**src/rtl/sram_mem_controller_pkg.sv**
```systemverilog
// Shared definitions for the SRAM memory controller: FSM encoding, default
// address window and SRAM bus widths.
package sram_mem_controller_pkg;

  typedef enum logic [2:0] {
    ST_IDLE   = 3'd0,
    ST_ACC_LO = 3'd1,
    ST_ACC_HI = 3'd2,
    ST_WAIT   = 3'd3,
    ST_DONE   = 3'd4
  } state_t;

  localparam logic [31:0] BASE_ADDR_DEFAULT = 32'd1024;
  localparam int          SRAM_DW           = 16;
  localparam int          WAIT_CNT_W        = 4;

endpackage

```
**src/rtl/sram_wait_counter.sv**
```systemverilog
// Loadable down-counter with a zero flag; stops at zero instead of wrapping.
module sram_wait_counter #(
  parameter int W = 4
) (
  input  logic         clk_i,
  input  logic         rst_ni,
  input  logic         load_i,
  input  logic [W-1:0] load_val_i,
  input  logic         dec_i,
  output logic [W-1:0] count_o,
  output logic         zero_o
);

  logic [W-1:0] count_q;

  always_ff @(posedge clk_i or negedge rst_ni) begin
    if (!rst_ni) begin
      count_q <= '0;
    end else if (load_i) begin
      count_q <= load_val_i;
    end else if (dec_i && (count_q != '0)) begin
      count_q <= count_q - 1'b1;
    end
  end

  assign count_o = count_q;
  assign zero_o  = (count_q == '0);

endmodule

```
**src/rtl/sram_mem_controller.sv**
```systemverilog
// Runs each 32-bit pipeline load/store as two 16-bit accesses to an
// asynchronous SRAM (low half first), followed by fixed wait states.
//
// Handshake: rd_en/wr_en are levels held by the pipeline until ready=1.
// ready is combinational and drops in the same cycle a request is seen in
// IDLE; it returns high only in DONE, where read_data is valid and the
// pipeline may advance. Requests are sampled only in IDLE.
module sram_mem_controller
  import sram_mem_controller_pkg::*;
#(
  parameter logic [31:0] BASE_ADDR   = BASE_ADDR_DEFAULT,
  parameter int          WAIT_CYCLES = 4,
  parameter int          SRAM_AW     = 18
) (
  input  logic               clk,
  input  logic               rst,
  input  logic               rd_en,
  input  logic               wr_en,
  input  logic [31:0]        address,
  input  logic [31:0]        write_data,
  output logic [31:0]        read_data,
  output logic               ready,
  output logic [SRAM_AW-1:0] sram_addr,
  output logic [SRAM_DW-1:0] sram_dq_out,
  output logic               sram_dq_oe,
  input  logic [SRAM_DW-1:0] sram_dq_in,
  output logic               sram_we_n,
  output logic               sram_oe_n
);

  localparam logic [WAIT_CNT_W-1:0] WAIT_LOAD = WAIT_CNT_W'(WAIT_CYCLES - 1);

  state_t               state_q;
  logic                 is_write_q;
  logic [SRAM_AW-2:0]   word_q;
  logic [SRAM_DW-1:0]   wdata_hi_q;
  logic [31:0]          read_data_q;
  logic [SRAM_AW-1:0]   sram_addr_q;
  logic [SRAM_DW-1:0]   sram_dq_out_q;
  logic                 sram_dq_oe_q;
  logic                 sram_we_n_q;
  logic                 sram_oe_n_q;

  logic [31:0]          offset_d;
  logic [SRAM_AW-2:0]   word_d;
  logic                 req;
  logic                 cnt_load;
  logic                 cnt_dec;
  logic                 cnt_zero;
  logic [WAIT_CNT_W-1:0] cnt_unused_value;
  logic                 unused_addr_bits;

  // Byte offset into the SRAM window; the low two bits select a byte and
  // anything above the SRAM size simply wraps.
  assign offset_d         = address - BASE_ADDR;
  assign word_d           = offset_d[SRAM_AW:2];
  assign unused_addr_bits = ^{offset_d[31:SRAM_AW+1], offset_d[1:0]};
  assign req              = rd_en | wr_en;

  assign cnt_load = (state_q == ST_ACC_HI);
  assign cnt_dec  = (state_q == ST_WAIT);

  sram_wait_counter #(
    .W(WAIT_CNT_W)
  ) u_wait_counter (
    .clk_i      (clk),
    .rst_ni     (rst),
    .load_i     (cnt_load),
    .load_val_i (WAIT_LOAD),
    .dec_i      (cnt_dec),
    .count_o    (cnt_unused_value),
    .zero_o     (cnt_zero)
  );

  always_ff @(posedge clk or negedge rst) begin
    if (!rst) begin
      state_q       <= ST_IDLE;
      is_write_q    <= 1'b0;
      word_q        <= '0;
      wdata_hi_q    <= '0;
      read_data_q   <= '0;
      sram_addr_q   <= '0;
      sram_dq_out_q <= '0;
      sram_dq_oe_q  <= 1'b0;
      sram_we_n_q   <= 1'b1;
      sram_oe_n_q   <= 1'b1;
    end else begin
      case (state_q)
        ST_IDLE: begin
          if (req) begin
            // Write wins when both requests are raised together.
            state_q     <= ST_ACC_LO;
            is_write_q  <= wr_en;
            word_q      <= word_d;
            wdata_hi_q  <= write_data[31:16];
            sram_addr_q <= {word_d, 1'b0};
            if (wr_en) begin
              sram_dq_out_q <= write_data[15:0];
              sram_dq_oe_q  <= 1'b1;
              sram_we_n_q   <= 1'b0;
            end else begin
              sram_oe_n_q   <= 1'b0;
            end
          end
        end
        ST_ACC_LO: begin
          state_q     <= ST_ACC_HI;
          sram_addr_q <= {word_q, 1'b1};
          if (is_write_q) begin
            sram_dq_out_q <= wdata_hi_q;
          end else begin
            read_data_q[15:0] <= sram_dq_in;
          end
        end
        ST_ACC_HI: begin
          state_q      <= ST_WAIT;
          sram_dq_oe_q <= 1'b0;
          sram_we_n_q  <= 1'b1;
          sram_oe_n_q  <= 1'b1;
          if (!is_write_q) begin
            read_data_q[31:16] <= sram_dq_in;
          end
        end
        ST_WAIT: begin
          if (cnt_zero) begin
            state_q <= ST_DONE;
          end
        end
        ST_DONE: begin
          state_q <= ST_IDLE;
        end
        default: begin
          state_q <= ST_IDLE;
        end
      endcase
    end
  end

  assign ready       = ((state_q == ST_IDLE) && !req) || (state_q == ST_DONE);
  assign read_data   = read_data_q;
  assign sram_addr   = sram_addr_q;
  assign sram_dq_out = sram_dq_out_q;
  assign sram_dq_oe  = sram_dq_oe_q;
  assign sram_we_n   = sram_we_n_q;
  assign sram_oe_n   = sram_oe_n_q;

endmodule
```
**config.mk**
```make
export PLATFORM = ihp-sg13g2
export DESIGN_NAME = sram_mem_controller
export DESIGN_NICKNAME = d
export VERILOG_FILES = /design/src/rtl/sram_mem_controller_pkg.sv /design/src/rtl/sram_wait_counter.sv /design/src/rtl/sram_mem_controller.sv
export SDC_FILE = /design/constraint.sdc
export NUM_CORES = 1
export LEC_CHECK = 0
export ABC_CLOCK_PERIOD_IN_PS = 3400
export BUFFER_PORTS_ARGS = -buffer_cell sg13g2_buf_2
export CAP_MARGIN = 0
export CORE_MARGIN = 20
export CORE_UTILIZATION = 40
export DETAILED_ROUTE_END_ITERATION = 12
export PLACE_DENSITY = 0.65
export SYNTH_ARGS = -nofsm -noshare
export SYNTH_HDL_FRONTEND = slang
export SYNTH_SLANG_ARGS = --single-unit
```
**constraint.sdc**
```tcl
create_clock -name clk -period 3.4 [get_ports clk]
set_clock_uncertainty 0.05 [all_clocks]
set_input_delay 0.34 -clock clk [delete_from_list [all_inputs] [get_ports clk]]
set_output_delay 0.34 -clock clk [all_outputs]
set_load 0.03 [all_outputs]
```
; Word-level counts from Yosys, hierarchy flattened
; Cells that the tools add are included.
[totals]
out_inout_bits = 70
input_bits = 84
reg_bits = 110
word_cells = 63
[classes]
addsub = 2
n_bitwise = 2
n_eq_ne = 9
mux = 20
reduce_logical = 18
[op_table]
columns = operator, count
row1 = 2-to-1 mux 16 bit, 3
row2 = one-hot mux 18 bit (2 select lines), 1
row3 = one-hot mux 16 bit (2 select lines), 1
row4 = subtractor 19 x 11 -> 19 bit (second input constant), 1
row5 = 2-to-1 mux 18 bit, 1
row6 = one-hot mux 3 bit (4 select lines), 1
row7 = != test 2 bit (second input constant), 5
row8 = AND reduction 2 bit, 5
row9 = 2-to-1 mux 4 bit, 2
row10 = == test 3 x 2 -> 1 bit (second input constant), 2
row11 = 2-to-1 mux 1 bit, 6
row12 = 2-to-1 mux 3 bit, 2
row13 = one-hot mux 1 bit (2 select lines), 3
row14 = AND reduction 3 bit, 2
row15 = nonzero test 2 bit, 3
row16 = zero test 4 bit, 1
row17 = AND reduction 4 bit, 1
row18 = nonzero test 4 bit, 1
row19 = subtractor 4 x 1 -> 4 bit (second input constant), 1
row20 = == test 3 x 1 -> 1 bit (second input constant), 1
row21 = == test 3 bit (second input constant), 1
row22 = zero test 3 bit, 1
row23 = logical AND 1 bit, 2
row24 = zero test 1 bit, 1
row25 = 3 further kinds, 3

; Depth between registers and ports, before layout
; Gate-level depths: netlist of the first run.
[depth]
ltp_word = 4
ltp_mapped = 8
depth_no_buf = 4

; By module
; Synthesis of the first run repeated with hierarchy kept, for this count alone.
[unflattened]
cells_unflattened = 356
area_unflattened_um2 = 8668.4
[by_module_without_submodules]
columns = mod, area_per_inst_um2, instances, cells_per_inst, seq_area_each_um2
row1 = sram_mem_controller, 8265.7, 1, 332, 5192.8
row2 = sram_wait_counter, 402.8, 1, 24, 196.0

; Least setup slack after synthesis of the first run
; OpenSTA, ideal clock, no wires.
[synth_path]
path_type = input to register
from = in wr_en
to = reg sram_addr_q[8] (netlist: sram_addr[8])
path_stages = 6
setup_time_ns = 0.127
t_required_ns = 3.223
t_arrival_ns = 0.956
n_path_buf = 2
setup_slack_ns = 2.267
cell_sequence = or2_1 -> o21ai_1 -> buf_1 -> buf_2 -> a22oi_1 -> o21ai_1
[synth_via]
elab_chain_len = 3
[synth_rtl]
columns = element, line
row1 = "start, declared", sram_mem_controller.sv:18  ; input logic wr_en,
row2 = bitwise OR 1 bit, sram_mem_controller.sv:58  ; assign req = rd_en | wr_en;
row3 = != test 2 bit (no source line), n/a
row4 = AND reduction 2 bit (no source line), n/a
row5 = "end signal, assigned", sram_mem_controller.sv:96  ; sram_addr_q <= {word_d, 1'b0};
row6 = "end signal, assigned", sram_mem_controller.sv:108  ; sram_addr_q <= {word_q, 1'b1};
row7 = "end, declared", sram_mem_controller.sv:38  ; logic [SRAM_AW-1:0] sram_addr_q;
; No other way between the ends.
; A chain may end at the register's enable or synchronous reset.

; Worst setup path after layout of the first run
[layout_path]
from = reg state_q[0]
to = reg wdata_hi_q[9]
[layout_via]
elab_chain_len = 2
[layout_rtl]
columns = element, line
row1 = "start, declared", sram_mem_controller.sv:33  ; state_t state_q;
row2 = "start signal, assigned", sram_mem_controller.sv:77  ; state_q <= ST_IDLE;
row3 = "start signal, assigned", sram_mem_controller.sv:92  ; state_q <= ST_ACC_LO;
row4 = "start signal, assigned", sram_mem_controller.sv:107  ; state_q <= ST_ACC_HI;
row5 = zero test 3 bit, sram_mem_controller.sv:88  ; case (state_q)
row6 = AND reduction 2 bit (no source line), n/a
row7 = "end signal, assigned", sram_mem_controller.sv:95  ; wdata_hi_q <= write_data[31:16];
row8 = "end, declared", sram_mem_controller.sv:36  ; logic [SRAM_DW-1:0] wdata_hi_q;
; No other way between the ends.

==> results of run 1 <==
-- cells in the mapped netlist (3+ instances only) --
cell type / number / area share
buf_1: 3 / 0.0025
a22oi_1: 22 / 0.028
and2_1: 4 / 0.0042
a21oi_1: 4 / 0.0042
nand3_1: 3 / 0.0032
o21ai_1: 36 / 0.038
nor2b_1: 3 / 0.0032
inv_1: 19 / 0.012
or2_1: 3 / 0.0032
mux2_1: 76 / 0.16
nor2_1: 8 / 0.0068
mux2_2: 6 / 0.014
buf_2: 4 / 0.0042
dfrbpq_1: 110 / 0.63
nand2b_1: 5 / 0.0053
buf_4: 7 / 0.012
nand2_1: 18 / 0.015
a21o_1: 6 / 0.0089
buf_8: 3 / 0.0083
nor3_1: 5 / 0.0053
-- worst reg2reg max path: cells and delay by family (launching register included) --
family                 cells  stage delay (ns)
DFF                        1             0.21
muxes                      1             0.22
and+or+nand+nor            2             0.36
buffers and inverters      3             0.62
-- state kept, by name, indices dropped and copies added (netlist names), 3 cells and up --
| register | cells |
|---|---|
| read_data | 32 |
| sram_addr | 18 |
| sram_dq_out | 16 |
| state_q | 3 |
| u_wait_counter.count_o | 4 |
| wdata_hi_q | 16 |
| word_q | 17 |
-- path summary, 6_finish.rpt --
| path | start | to | slack (ns) | cells past startpoint |
|---|---|---|---|---|
| worst min-delay path | address[3] | word_q[1] | 0.17 | 3 |
| max in group asynchronous | rst | sram_dq_out[0] | 2.29 | 4 |
| worst min register to register | word_q[8] | word_q[8] | 0.23 | 2 |
| min in group asynchronous | rst | word_q[16] | 0.22 | 1 |
| worst max-delay path | state_q[0] | wdata_hi_q[9] | 1.83 | 6 |
| worst max register to register | state_q[0] | wdata_hi_q[9] | 1.83 | 6 |
-- placed cells by master, fill, tap and decap left out, drive strengths merged --
master and count:
or3 1, mux2 82, nor2 9, nor2b 3
and2 4, nand3 3, xor2 2, or2 3
dfrbpq 110, a21o 6, nor4 1, or4 1
a21oi 4, xnor2 2, nand2 20, a22oi 22
o21ai 36, inv 21, nor3 6, nand2b 6
buf 193, nand3b 1
-- power by group through the flow --
stage / sequential [W] / clock (W) / combinational (W)
4_1_cts: 0.00284 / 0.00108 / 0.00164
3_5_place_dp: 0.00285 / 0 / 0.00163
6_report: 0.00283 / 0.00106 / 0.00160
3_3_place_gp: 0.00284 / 0 / 0.00160
2_1_floorplan: 0.00315 / 0 / 0.000822
5_1_grt: 0.00289 / 0.00113 / 0.00174
-- stage by stage --
step                      worst slack [ns]  total power, W  cells  hold slack (ns)  cell area (um2)
final                                 1.83         0.00549    536            0.165            10500
after detailed placement              1.74         0.00448    517            0.229             9780
after floorplan                       2.27         0.00397    360            0.213             8570
after global placement                1.76         0.00444    517            0.222             9780
after CTS                             1.82         0.00556    536            0.150            10500
after global routing                  1.70         0.00576    536            0.149            10500
-- logic make-up after synthesis --
| kind of cell | after synthesis |
|---|---|
| AO/OA/AOI/OAI | 68 |
| multiplexers | 82 |
| flip-flops | 110 |
| AND/OR/NAND/NOR | 58 |
| buffers and inverters | 38 |
| XOR/XNOR | 4 |
-- layout make-up --
| class | count | area share |
|---|---|---|
| Inverter | 19 | 0.00981 |
| Clock buffer | 17 | 0.0711 |
| Sequential cell | 110 | 0.511 |
| Clock inverter | 2 | 0.00103 |
| Multi-Input combinational cell | 212 | 0.262 |
| Timing Repair Buffer | 176 | 0.145 |
-- per-layer routing --
| layer | vias to the layer above | part of all wire | GRT usage |
|---|---|---|---|
| Metal1 | 1712 | - | - |
| Metal5 | - | 0 | 0 |
| Metal4 | 0 | 0.0062 | 0 |
| Metal3 | 22 | 0.47 | 0.112 |
| Metal2 | 1468 | 0.52 | 0.156 |
==> flow_metrics.py, run 1 <==
metrics = {
    "outcome": {
        "run_status": "finished, violations left",
        "failed_checks": "max-fanout violations",
    },
    "power": {
        "leakagePower_nw": 733,
        "p_seq_frac": 0.515,
        "worst_ir_drop_vdd_mv": 2.80,
        "switching_power_w": 0.00144,
        "p_comb_frac": 0.292,
        "switching_share": 0.261,
        "pwr-share-clk": 0.193,
        "power.density_nw_per_um2": 521,
        "power.internal_w": 0.00406,
    },
    "clock_tree": {
        "htreeDepth": 4,
        "cts_tree": "done",
        "ctsResizeCount": 0,
        "postCtsSetupBuffers": 0,
        "path_clk_slew_ns": 0.03,
        "cts_buffer_depth": 2,
        "cts_buffers": 17,
        "cts_sinks": 110,
        "clk_latency_ns": 0.29,
        "cts_root_buf": "buf_8",
        "postCtsHoldBufs": 0,
    },
    "cells_and_area": {
        "nFillCells": 1139,
        "antennaDiodeCount": 0,
        "register_area_um2": 5390,
        "drive_gt1_frac": 0.312,
        "syn_to_final_growth_pct": 22.9,
        "nets": 620,
        "multiInputGateArea_um2": 2760,
        "utilization": 0.503,
    },
    "flow_run": {
        "drv_cap": 0,
    },
    "timing": {
        "finalSetupViolations": 0,
        "min_period_over_period": 0.463,
        "worst_slew_pin_slew_ns": 0.310,
        "layout_min_cycle_time_ns": 1.57,
        "rsz0062_at_grt": "false",
        "maxSlewViolCount": 0,
        "fin_tns_setup_ns": 0,
        "slew_headroom": 0.876,
        "fmax_mhz": 636,
        "drv_fanout": 1,
        "hold_viol": 0,
    },
    "die": {
        "die_w_um": 186,
        "core_area_um2": 21000,
        "tapCellCount": 0,
        "die_height_um": 186,
        "io_pins": 154,
        "die_area_um2": 34700,
        "initial_utilization": 0.409,
        "core.rowCount": 38,
    },
    "route": {
        "drt-metal2-wl_um": 8680,
        "wl_metal3_um": 7790,
        "drt_drc_violations_left": 0,
        "vias_per_cell": 5.97,
        "wl_per_cell_um": 30.9,
        "wl_metal4_um": 102,
        "first_iter_violations": 172,
        "totalWireLength_um": 16600,
        "drt.antenna.violating_nets": 0,
        "first_pass_iters": 4,
        "vias": 3202,
    },
    "worst_setup_path": {
        "slowest_delay_ns": 0.26,
        "worst-path-buf-inv": 3,
        "end_kind": "flop",
        "crit_path_cell_trace": "buf_1, nor3_2, and2_1, buf_1, buf_1, mux2_1",
        "cp_slowest_cell": "buf_1",
        "critPathTopFamily": "buffers and inverters",
        "worstSetupPathType": "flop to flop",
        "path_max_fanout": 8,
        "worst_ep_required_time_ns": 3.53,
        "crit_path_start_kind": "flop",
        "cp_data_arrival_time_ns": 1.70,
        "crit_top_cell": "buf_1",
    },
    "synthesis": {
        "avgSynthCellArea_um2": 23.8,
        "syn_inst": 360,
        "ys_ff_latch": 110,
        "ys.flop_type": "dfrbpq_1",
        "yosysSeqAreaShare": 0.629,
        "yosys-mux-area-fraction": 0.175,
        "ys_warn_count": 1,
        "synthXorXnorAreaFrac": 0.00677,
        "ys_types": 31,
        "syn_area_um2": 8570,
        "synth-compound-area-share": 0.0791,
        "synth_comb_area_leader": "multiplexers",
        "synthSimpleGateAreaFrac": 0.0610,
        "syn_nets": 444,
    },
    "global_route": {
        "grt_pass1_vias": 3627,
        "grt_remaining_overflow": 0,
        "grt_usage": 0.0658,
        "grt_start_max_net_pins": 17,
        "grt_pass1_wl_um": 25600,
        "antenna_found_initial": 0,
    },
    "placement": {
        "numPortBuffers": 138,
        "globalplace.congestion": 0.531,
        "dp_hpwl_um": 13300,
    },
    "hold_path": {
        "hold_class": "primary input to flop",
    },
}
Power figures use the tool's default switching activity.
==> run 2: changes to the inputs <==
ABC_CLOCK_PERIOD_IN_PS = 1300   (was 3400)
PLACE_DENSITY = 0.68   (was 0.65)
clock period = 1.3 ns   (was 3.4 ns; I/O delays follow)
==> run 2 against run 1 <==
Against the previous run:
- critical path type is now primary input to flop
- register-to-register slack worse by 1.7 ns
- largest cell class unchanged
- first-iteration DRC count shrank 23%
- largest power group unchanged
- die area unchanged
- the run still ends with max-fanout violations unresolved
==> flow_metrics.py, run 2 (synthesis results as in run 1) <==
metrics = {
    "route": {
        "wl_metal4_um": 54,
        "wl_metal3_um": 7710,
        "totalWireLength_um": 17100,
        "first_iter_violations": 132,
        "wl_per_cell_um": 28.7,
        "vias_per_cell": 5.70,
        "drt.antenna.violating_nets": 0,
        "drt_drc_violations_left": 0,
        "vias": 3397,
        "drt-metal2-wl_um": 9310,
        "first_pass_iters": 4,
    },
    "cells_and_area": {
        "multiInputGateArea_um2": 2760,
        "nets": 680,
        "final_common_cell": "buf_2",
        "utilization": 0.547,
        "register_area_um2": 5390,
        "final_cell_mix": "buf_2, dfrbpq_1, mux2_1",
        "drive_gt1_frac": 0.315,
        "nFillCells": 1099,
        "largest_register_ffs": 32,
        "antennaDiodeCount": 0,
        "syn_to_final_growth_pct": 33.7,
        "final_cell_area_um2": 11500,
    },
    "die": {
        "die_w_um": 186,
        "io_pins": 154,
        "die_area_um2": 34700,
        "die_height_um": 186,
        "core.rowCount": 38,
        "core_area_um2": 21000,
        "tapCellCount": 0,
        "initial_utilization": 0.409,
    },
    "timing": {
        "maxSlewViolCount": 0,
        "min_period_over_period": 0.927,
        "rsz0062_at_grt": "false",
        "hold_viol": 0,
        "drv_fanout": 1,
        "finalSetupViolations": 0,
        "fmax_mhz": 830,
        "layout_min_cycle_time_ns": 1.20,
        "fin_tns_setup_ns": 0,
        "worst_slew_pin_slew_ns": 0.235,
        "slew_headroom": 0.906,
    },
    "global_route": {
        "grt_pass1_wl_um": 26500,
        "grt_start_max_net_pins": 17,
        "grt_pass1_vias": 3842,
        "grt_remaining_overflow": 0,
        "antenna_found_initial": 0,
        "grt_usage": 0.0677,
    },
    "power": {
        "leakagePower_nw": 692,
        "total_power_w": 0.0146,
        "worst_ir_drop_vdd_mv": 17.9,
        "power.density_nw_per_um2": 1270,
    },
    "clock_tree": {
        "ctsResizeCount": 0,
        "clk_latency_ns": 0.29,
        "path_clk_slew_ns": 0.03,
        "cts_sinks": 110,
        "htreeDepth": 4,
        "cts_root_buf": "buf_8",
        "postCtsHoldBufs": 42,
        "cts_tree": "done",
        "postCtsSetupBuffers": 0,
        "cts_buffer_depth": 2,
        "cts_buffers": 17,
    },
    "outcome": {
        "failed_checks": "max-fanout violations",
        "run_status": "finished, violations left",
    },
    "worst_setup_path": {
        "cp_slowest_cell": "dlygate4sd3_1",
        "path_max_fanout": 8,
        "slowest_delay_ns": 0.37,
        "worstSetupPathType": "primary input to flop",
        "worst_ep_required_time_ns": 1.41,
        "end_kind": "flop",
        "crit_path_start_kind": "primary input",
        "cp_data_arrival_time_ns": 1.32,
        "crit_path_cell_trace": "dlygate4sd3_1, buf_2, or2_1, o21ai_1, buf_2, buf_2, a22oi_1, o21ai_1",
        "crit_top_cell": "buf_2",
    },
    "placement": {
        "globalplace.congestion": 0.548,
        "numPortBuffers": 138,
        "dp_hpwl_um": 13400,
        "dpl_cell_area_um2": 10000,
    },
    "hold_path": {
        "hold_class": "primary input to flop",
    },
    "flow_run": {
        "drv_cap": 0,
    },
}
run 2: per-stage QoR:
step           hold WS [ns]  instances  worst slack (ns)
4_1_cts             0.00976        596            0.0868
3_3_place_gp          0.223        535             0.135
5_1_grt              0.0140        596          0.000550
6_report             0.0232        596            0.0953
3_5_place_dp          0.227        535            0.0951
2_1_floorplan         0.161        360             0.221
run 2: layout make-up:
type | instances | share of cell area
Clock buffer | 17 | 0.0654
Clock inverter | 2 | 0.000950
Inverter | 19 | 0.00903
Multi-Input combinational cell | 212 | 0.241
Sequential cell | 110 | 0.470
Timing Repair Buffer | 236 | 0.213
run 2: final timing paths:
kind | slack, ns | endpoint | cells after the start | startpoint
max | 0.1 | sram_addr[7] | 8 | rd_en
min | 0.02 | sram_we_n | 3 | wr_en
max reg2reg | 0.11 | sram_addr[5] | 6 | state_q[1]
min reg2reg | 0.23 | word_q[12] | 2 | word_q[12]
max in group asynchronous | 0.74 | read_data[1] | 3 | rst
min in group asynchronous | 0.06 | sram_addr[13] | 1 | rst
run 2: routing by layer:
| layer | global-route usage | part of all wire |
|---|---|---|
| Metal5 | 0 | 0.00029 |
| Metal2 | 0.166 | 0.54 |
| Metal4 | 0 | 0.0032 |
| Metal3 | 0.111 | 0.45 |
run 2: where the power goes:
| part | internal [W] | switching, W | total [W] |
|---|---|---|---|
| clock | 0.00185 | 0.000929 | 0.00277 |
| combinational | 0.00207 | 0.00230 | 0.00437 |
| sequential | 0.00686 | 0.000562 | 0.00743 |
| total | 0.0108 | 0.00379 | 0.0146 |
run 2: critical path: cells and delay by family:
kind                   cells  cell delay (ns)
AND/OR/NAND/NOR            1             0.15
buffers and inverters      4             0.78
AO/OA/AOI/OAI              3             0.25
==> run 3: changes to the inputs <==
CORE_UTILIZATION = 47   (was 40)
PLACE_DENSITY = 0.78   (was 0.68)
==> run 3 against run 2 <==
Against the previous run:
- the flow still finishes with violations (max-fanout violations)
- non-clock buffer count rose by 4
- worst setup slack got worse by 0.0086 ns
- cell count rose by 0.67%
- worst hold slack got worse by 0.0038 ns
- sequential share of layout area rose by 1.5 points
- largest cell class unchanged
- clock power fell by 39%
==> flow_metrics.py, run 3 (synthesis results as in run 1) <==
metrics = {
    "outcome": {
        "run_status": "finished, violations left",
        "failed_checks": "max-fanout violations",
    },
    "flow_run": {
        "drv_cap": 0,
    },
    "timing": {
        "finalSetupViolations": 0,
        "layout_min_cycle_time_ns": 1.21,
        "setup_ws_ns": 0.0868,
        "rsz0062_at_grt": "false",
        "fmax_mhz": 824,
        "drv_fanout": 1,
        "maxSlewViolCount": 0,
        "min_period_over_period": 0.933,
        "slew_headroom": 0.901,
        "worst_slew_pin_slew_ns": 0.248,
        "fin_tns_setup_ns": 0,
        "hold_viol": 0,
    },
    "cells_and_area": {
        "nets": 684,
        "largest_register_ffs": 32,
        "final_common_cell": "buf_2",
        "nFillCells": 854,
        "syn_to_final_growth_pct": 29.7,
        "antennaDiodeCount": 0,
        "drive_gt1_frac": 0.307,
        "final_cell_mix": "buf_2, dfrbpq_1, mux2_1",
    },
    "route": {
        "top_layer": "Metal4",
        "totalWireLength_um": 16900,
        "drt-metal2-wl_um": 9040,
        "wl_metal4_um": 212,
        "first_pass_iters": 4,
        "wl_metal3_um": 7690,
        "first_iter_violations": 116,
        "wl_per_cell_um": 28.2,
        "drt.antenna.violating_nets": 0,
        "vias_per_cell": 5.80,
        "vias": 3478,
        "drt_drc_violations_left": 0,
    },
    "power": {
        "pwr-share-clk": 0.125,
        "switching_power_w": 0.00367,
        "power.density_nw_per_um2": 1220,
        "p_seq_frac": 0.548,
        "leakagePower_nw": 515,
        "p_comb_frac": 0.326,
        "switching_share": 0.271,
        "power.internal_w": 0.00986,
        "worst_ir_drop_vdd_mv": 13.8,
    },
    "placement": {
        "globalplace.congestion": 0.561,
        "numPortBuffers": 138,
        "dp_hpwl_um": 12900,
        "post-place-ws_ns": 0.0932,
    },
    "clock_tree": {
        "cts_tree": "done",
        "htreeDepth": 4,
        "clk_latency_ns": 0.33,
        "cts_root_buf": "buf_4",
        "postCtsSetupBuffers": 0,
        "cts_buffer_depth": 2,
        "path_clk_slew_ns": 0.04,
        "cts_sinks": 110,
        "cts_buffers": 17,
    },
    "worst_setup_path": {
        "path_max_fanout": 5,
        "cp_data_arrival_time_ns": 1.03,
        "worst_ep_required_time_ns": 1.12,
        "worstSetupPathType": "primary input to primary output",
        "crit_path_start_kind": "primary input",
        "worst-r2r-cell-count": 6,
        "end_kind": "primary output",
    },
    "die": {
        "initial_utilization": 0.480,
        "die_w_um": 175,
        "tapCellCount": 0,
        "io_pins": 154,
        "core_area_um2": 17800,
        "core.rowCount": 35,
        "die_height_um": 175,
        "die_area_um2": 30600,
    },
    "global_route": {
        "grt_pass1_vias": 3832,
        "grt_pass1_wl_um": 26400,
        "grt_usage": 0.0752,
        "grt_start_max_net_pins": 17,
        "grt_remaining_overflow": 0,
        "antenna_found_initial": 0,
    },
    "hold_path": {
        "holdPathStages": 3,
        "hold_class": "primary input to flop",
    },
}
[run 3: per-stage QoR]
step	power, W	util	instances	cell area [um2]	hold slack [ns]
2_1_floorplan	0.0104	-	360	8570	0.161
3_3_place_gp	0.0117	0.559	536	9970	0.223
3_5_place_dp	0.0118	0.559	536	9970	0.228
4_1_cts	0.0136	0.621	598	11100	0.00224
5_1_grt	0.0141	0.623	600	11100	0.000723
6_report	0.0135	0.623	600	11100	0.0194
[run 3: per-layer routing]
layer   global-route usage  vias to the layer above
Metal4             0.00133                        0
Metal1                   -                     1832
Metal3               0.121                       35
Metal5                   0                        -
Metal2               0.186                     1611
[run 3: path summary, 6_finish.rpt]
check                                 endpoint         from  slack (ns)
worst max-delay path                     ready        wr_en        0.09
worst min-delay path             sram_addr[17]  address[18]        0.02
worst max register to register       word_q[1]   state_q[2]        0.13
worst min register to register       word_q[8]    word_q[8]        0.24
max in group asynchronous       wdata_hi_q[10]          rst        0.74
min in group asynchronous           state_q[0]          rst        0.13
[run 3: area by class of cell]
class / instances / area (um2) / share of cell area
inverter: 19 / 103 / 0.00930
clock inverter: 2 / 10.9 / 0.000979
timing repair buffer: 240 / 2460 / 0.221
clock buffer: 17 / 392 / 0.0353
sequential: 110 / 5390 / 0.485
multi-input combinational: 212 / 2760 / 0.248
[run 3: timing repair]
item	4_1_cts	5_1_grt
resized for setup	0	3
hold buffers	43	2
endpoints found under the setup margin	0	6
endpoints found under the hold margin	69	2
[run 3: power by group through the flow]
| stage | Combinational (W) | Clock (W) | Sequential, W |
|---|---|---|---|
| 2_1_floorplan | 0.00215 | 0 | 0.00824 |
| 3_3_place_gp | 0.00426 | 0 | 0.00741 |
| 3_5_place_dp | 0.00434 | 0 | 0.00747 |
| 4_1_cts | 0.00444 | 0.00175 | 0.00743 |
| 5_1_grt | 0.00474 | 0.00186 | 0.00754 |
| 6_report | 0.00442 | 0.00170 | 0.00742 |
[run 3: critical path, cell delays in order]
cell	delay (ns)
dlygate4sd3_1	0.38
buf_2	0.11
or2_1	0.16
nand2b_1	0.06
and2_1	0.09
buf_2	0.12
